$ cat config.mk
export PLATFORM = ihp-sg13g2
export DESIGN_NAME = led_zone_mean
export DESIGN_NICKNAME = d
export VERILOG_FILES = /design/src/rtl/led_zone_mean.sv
export SDC_FILE = /design/constraint.sdc
export NUM_CORES = 2
export LEC_CHECK = 0
export BUFFER_PORTS_ARGS = -buffer_cell sg13g2_buf_2
export CAP_MARGIN = 20
export CELL_PAD_IN_SITES_DETAIL_PLACEMENT = 0
export CELL_PAD_IN_SITES_GLOBAL_PLACEMENT = 1
export CORE_UTILIZATION = 50
export DETAILED_ROUTE_END_ITERATION = 6
export MAX_ROUTING_LAYER = Metal4
export PLACE_DENSITY_LB_ADDON = 0.1
export REMOVE_ABC_BUFFERS = 1
export SYNTH_ARGS = -nofsm -noshare
export SYNTH_HDL_FRONTEND = slang
export SYNTH_SLANG_ARGS = --single-unit
$ cat constraint.sdc
create_clock -name clk_slow -period 2.8 [get_ports clk_slow]
set_input_delay 0.84 -clock clk_slow [delete_from_list [all_inputs] [get_ports clk_slow]]
set_output_delay 0.84 -clock clk_slow [all_outputs]
set_load 0.02 [all_outputs]
$ cat src/rtl/led_zone_mean.sv
// rtl/led_zone_mean.sv - per-frame 8-zone RGB mean reducer feeding the LED controller (optional rounding: LED_MEAN_ROUND_EN)
module led_zone_mean #(
   parameter int IMG_W = 1024,
   parameter int IMG_H = 512
) (
   input  logic            clk_slow,
   input  logic            rst,
   input  logic            sof,
   input  logic            pix_vld,
   input  logic [7:0]      pix_r,
   input  logic [7:0]      pix_g,
   input  logic [7:0]      pix_b,
   output logic [7:0][3:0] MeanR,
   output logic [7:0][3:0] MeanG,
   output logic [7:0][3:0] MeanB,
   output logic            mean_vld,
   output logic            frame_err
);

   localparam int ZONE_W = IMG_W / 8;
   localparam int ZB     = $clog2(ZONE_W);
   localparam int ZSH    = $clog2(IMG_W * IMG_H / 8);
   localparam int ACC_W  = 8 + ZSH;
   localparam int XW     = $clog2(IMG_W);
   localparam int YW     = (IMG_H > 1) ? $clog2(IMG_H) : 1;

   typedef enum logic [1:0] {IDLE, ACCUM, LATCH} state_t;
   typedef logic [ACC_W-1:0] acc_t;

   state_t        state;
   logic [XW-1:0] x, x_eff;
   logic [YW-1:0] y, y_eff;
   logic [2:0]    zone;
   logic          take, last;
   acc_t          acc_r [8], acc_g [8], acc_b [8];
   acc_t          nxt_r [8], nxt_g [8], nxt_b [8];

   // 4-bit zone mean from a zone sum (8-bit mean's top nibble)
`ifdef LED_MEAN_ROUND_EN
   function automatic logic [3:0] to_mean(input acc_t a);
      logic [ACC_W:0] s;
      s = {1'b0, a} + (ACC_W + 1)'(2 ** (ZSH + 3));
      return s[ACC_W] ? 4'hF : s[ACC_W-1 -: 4];
   endfunction
`else
   function automatic logic [3:0] to_mean(input acc_t a);
      return a[ACC_W-1 -: 4];
   endfunction
`endif

   // Next accumulator values; sof restarts the frame at (0,0) with cleared sums,
   // and the forwarded sums let the means be registered alongside the last pixel
   always_comb begin
      x_eff = sof ? '0 : x;
      y_eff = sof ? '0 : y;
      zone  = 3'(x_eff >> ZB);
      take  = pix_vld && (sof || state == ACCUM);
      last  = take && (x_eff == XW'(IMG_W - 1)) && (y_eff == YW'(IMG_H - 1));
      for (int z = 0; z < 8; z++) begin
         nxt_r[z] = sof ? '0 : acc_r[z];
         nxt_g[z] = sof ? '0 : acc_g[z];
         nxt_b[z] = sof ? '0 : acc_b[z];
         if (take && zone == 3'(z)) begin
            nxt_r[z] = nxt_r[z] + ACC_W'(pix_r);
            nxt_g[z] = nxt_g[z] + ACC_W'(pix_g);
            nxt_b[z] = nxt_b[z] + ACC_W'(pix_b);
         end
      end
   end

   // Frame FSM, raster position, accumulators and registered outputs
   always_ff @(posedge clk_slow) begin
      if (rst) begin
         state     <= IDLE;
         x         <= '0;
         y         <= '0;
         mean_vld  <= 1'b0;
         frame_err <= 1'b0;
         MeanR     <= '0;
         MeanG     <= '0;
         MeanB     <= '0;
         for (int z = 0; z < 8; z++) begin
            acc_r[z] <= '0;
            acc_g[z] <= '0;
            acc_b[z] <= '0;
         end
      end else begin
         for (int z = 0; z < 8; z++) begin
            acc_r[z] <= nxt_r[z];
            acc_g[z] <= nxt_g[z];
            acc_b[z] <= nxt_b[z];
         end
         mean_vld  <= last;
         frame_err <= sof && (state == ACCUM);
         if (last) begin
            for (int z = 0; z < 8; z++) begin
               MeanR[z] <= to_mean(nxt_r[z]);
               MeanG[z] <= to_mean(nxt_g[z]);
               MeanB[z] <= to_mean(nxt_b[z]);
            end
         end
         if (take) begin
            x <= x_eff + XW'(1);
            y <= (x_eff == XW'(IMG_W - 1)) ? y_eff + YW'(1) : y_eff;
         end else if (sof) begin
            x <= '0;
            y <= '0;
         end
         if (last)
            state <= LATCH;
         else if (sof)
            state <= ACCUM;
         else if (state == LATCH)
            state <= IDLE;
      end
   end

endmodule

==> results_dict.tcl <==
set metrics [dict create \
    synth_area_leaders "dfrbpq_1, nor2_1, xnor2_1" \
    tap_cells 0 \
    drive_above_1_share_pct 7.649 \
    num_rows 104 \
    postCtsSetupBuffers 0 \
    dp_hpwl_mm 123.7 \
    clk_path_buf_depth 3 \
    grt_max_degree 17 \
    avgViaCountPerCell 5.640 \
    clkTransAtPathRegs_ps 20 \
    coreArea_sq_mm 0.1562 \
    final_area_sq_mm 0.09260 \
    wl_per_cell_um 23.87 \
    hold_viol_final 0 \
    power_frac_comb_pct 3.8 \
    track_usage_pct 14.70 \
    power.total_w 0.02335 \
    crit_chain "buf_2, buf_16, buf_4, buf_8, buf_1, nand2b_1, nor3_1, and4_1, and2_1, nand2_1, nor4_2, buf_2, nand3_1, nor3_1, xnor2_1, a21oi_1" \
    finalCriticalPeriod_ps 2707 \
    cpPeakStageDelay_ps 220 \
    p_int_w 0.01959 \
    gp_congestion 0.5874 \
    worstSetupEndpointType "flip-flop" \
    ctsHoldBuffers 0 \
    syn_to_final_growth_pct 16.83 \
    worst_ir_drop_vdd_v 0.01789 \
    path_buf_inv 6 \
    yosys.area.top_type "dfrbpq_1" \
    wirelength_mm 157.6 \
    synth_top_cell_area_share_pct 42.96 \
    drc 0 \
    grt_antenna_before_repair 1 \
    vias 37240 \
    post_dp_cell_area_sq_mm 0.08746 \
    start_kind "primary input" \
    root_buffer "buf_16" \
    clock.fmax_mhz 369.4 \
    n_antenna_cell 0 \
    netlist-cell-type-count 39 \
    dieWidth_um 433.1 \
    drt_iter0_markers 1921 \
    cp.required_ps 3010 \
    leakage_nw 4399 \
    layout_common_cells "nor2_1, dfrbpq_1, tiehi" \
    ys_ff_latch 695 \
    slew_headroom_pct 84.98 \
    rsz0062_at_grt "no" \
    fp.dieH_um 433.1 \
    clock_latency_ps 350 \
    cts_tree "built" \
    grt_pass1_vias 36830 \
    grt_overflow 0 \
    portBuffers 125 \
    mostFrequentLayoutCell "nor2_1" \
    crit_type "primary input to flip-flop" \
    setup_viol 0 \
    cts_resized 0 \
    syn_avg_cell_area_sq_um 14.48 \
    power.switching_w 0.003748 \
    period_share_pct 96.68 \
    r2r_setup_slack_ps 500 \
    critPathSlowestCell "and4_1" \
    drtAntennaViolNets 0 \
    dr.pass1.iters 5 \
    critPathArrivalTime_ps 2920 \
    final_max_slew_viol_count 0 \
    worstPathMaxFanout 8 \
    start_util_pct 50.73 \
    grt_pass1_wl_mm 244.7 \
    cts_num_sinks 695 \
    skew_ps 16.13 \
    sw_frac_of_total_pct 16.06 \
    synth_area_sq_mm 0.07926 \
    maxCapViolCount 0 \
    p_per_area_mw_per_mm2 252.1 \
    crit_family "simple AND/OR/NAND/NOR gates" \
    drv_fanout 1 \
    tightest_slew_ps 376.6 \
    seqPwrFrac_pct 57.8 \
    ys_warn_count 1 \
    ys_seq_area_share_pct 42.96 \
    dieArea_sq_mm 0.1876 \
    nets 6622 \
    clkPwrFrac_pct 38.4 \
    cts_buffers 104 \
    syn_inst 5475 \
    cts.htree.levels 4 \
    violations "max-fanout violations" \
    hp-class "flip-flop to flip-flop" \
    status "finished with violations" \
    io_pins 126 \
]
-- through the flow --
| step | utilization, % | setup WS, ps | std cells | hold slack [ps] | setup TNS [ps] |
|---|---|---|---|---|---|
| 3_5_place_dp | 55.97 | -323.9 | 6488 | 279.2 | -14450 |
| 4_1_cts | 59.26 | 133.4 | 6602 | 287.1 | 0 |
| 3_3_place_gp | 55.97 | -337.0 | 6487 | 277.8 | -7311 |
| 6_report | 59.27 | 92.85 | 6602 | 285.2 | 0 |
| 2_1_floorplan | - | -5075 | 5481 | 269.7 | -1725810 |
| 5_1_grt | 59.27 | 3.489 | 6602 | 300.2 | 0 |
-- power groups by stage --
stage	sequential (W)	combinational (W)	clock [W]
detailed placement	0.0136	0.000881	0
global route	0.0135	0.00101	0.00942
global placement	0.0136	0.000878	0
CTS	0.0135	0.000885	0.00906
floorplan	0.0136	0.000372	0
finish	0.0135	0.000894	0.00895
-- synth_stat cells --
library cell and count:
xor2_1 158, nor2_2 2, a21o_2 1, or4_1 7, or3_1 26, tiehi 1, nand2_1 500, a21o_1 89
mux2_1 40, nand2b_1 36, buf_8 17, a21oi_1 317, nor4_2 9, nand3_1 225, and3_2 1, nand3b_1 19
buf_16 2, inv_2 2, nor3_1 161, nor2b_1 112, a221oi_1 50, nand4_1 91, buf_1 487, o21ai_1 429
dfrbpq_1 695, nand2_2 2, a21oi_2 4, inv_1 163, xnor2_1 389, nor4_1 55, nor2_1 832, buf_4 52
or2_1 49, and2_1 134, and3_1 64, and4_1 28, nor3_2 5, a22oi_1 91, buf_2 130
-- per-layer routing --
layer	wire length (um)	vias up	track usage, %
Metal1	-	20100	-
Metal2	85830	16420	26.87
Metal3	67280	718	16.63
Metal4	4489	0	0.09964
Metal5	0	-	-
-- logic make-up after synthesis --
logic type,after synthesis,synth area share (%)
AO/OA/AOI/OAI,981,12.22
XOR/XNOR,547,10.02
buffers and inverters,853,8.658
flip-flops,695,42.96
multiplexers,40,0.9157
other,1,0.009157
AND/OR/NAND/NOR,2358,25.22
-- layout make-up --
class	instances	area [sq um]
fillers	8538	63640
inverters	165	901.8
repair buffers	1007	9123
tie cells	695	5044
clock buffers	113	5126
clock inverters	1	5.443
multi-input cells	3926	38350
flip-flops and latches	695	34050
-- worst reg2reg max path: stages, from the launching register on --
cell and delay [ps]:
dfrbpq_1 240, nor3_1 260, and4_1 300, buf_1 120, and2_1 110, o21ai_1 60, o21ai_1 330, buf_8 180
nand4_1 110, buf_2 110, nor4_1 150, xnor2_1 140, a21oi_1 80
-- state kept, by name (all words and copies together) (netlist names), 2 cells and up --
name / count
MeanB: 32
MeanR: 32
acc_b: 192
state: 2
y: 9
acc_r: 192
MeanG: 32
acc_g: 192
x: 10
-- worst paths after layout --
kind | from | end | depth (start not counted)
worst max-delay path | sof | MeanG[11] | 16
worst min-delay path | MeanR[11] | MeanR[11] | 2
worst max register to register | x[8] | MeanB[2] | 12
worst min register to register | MeanR[11] | MeanR[11] | 2
(Power assumes the default switching activity.)
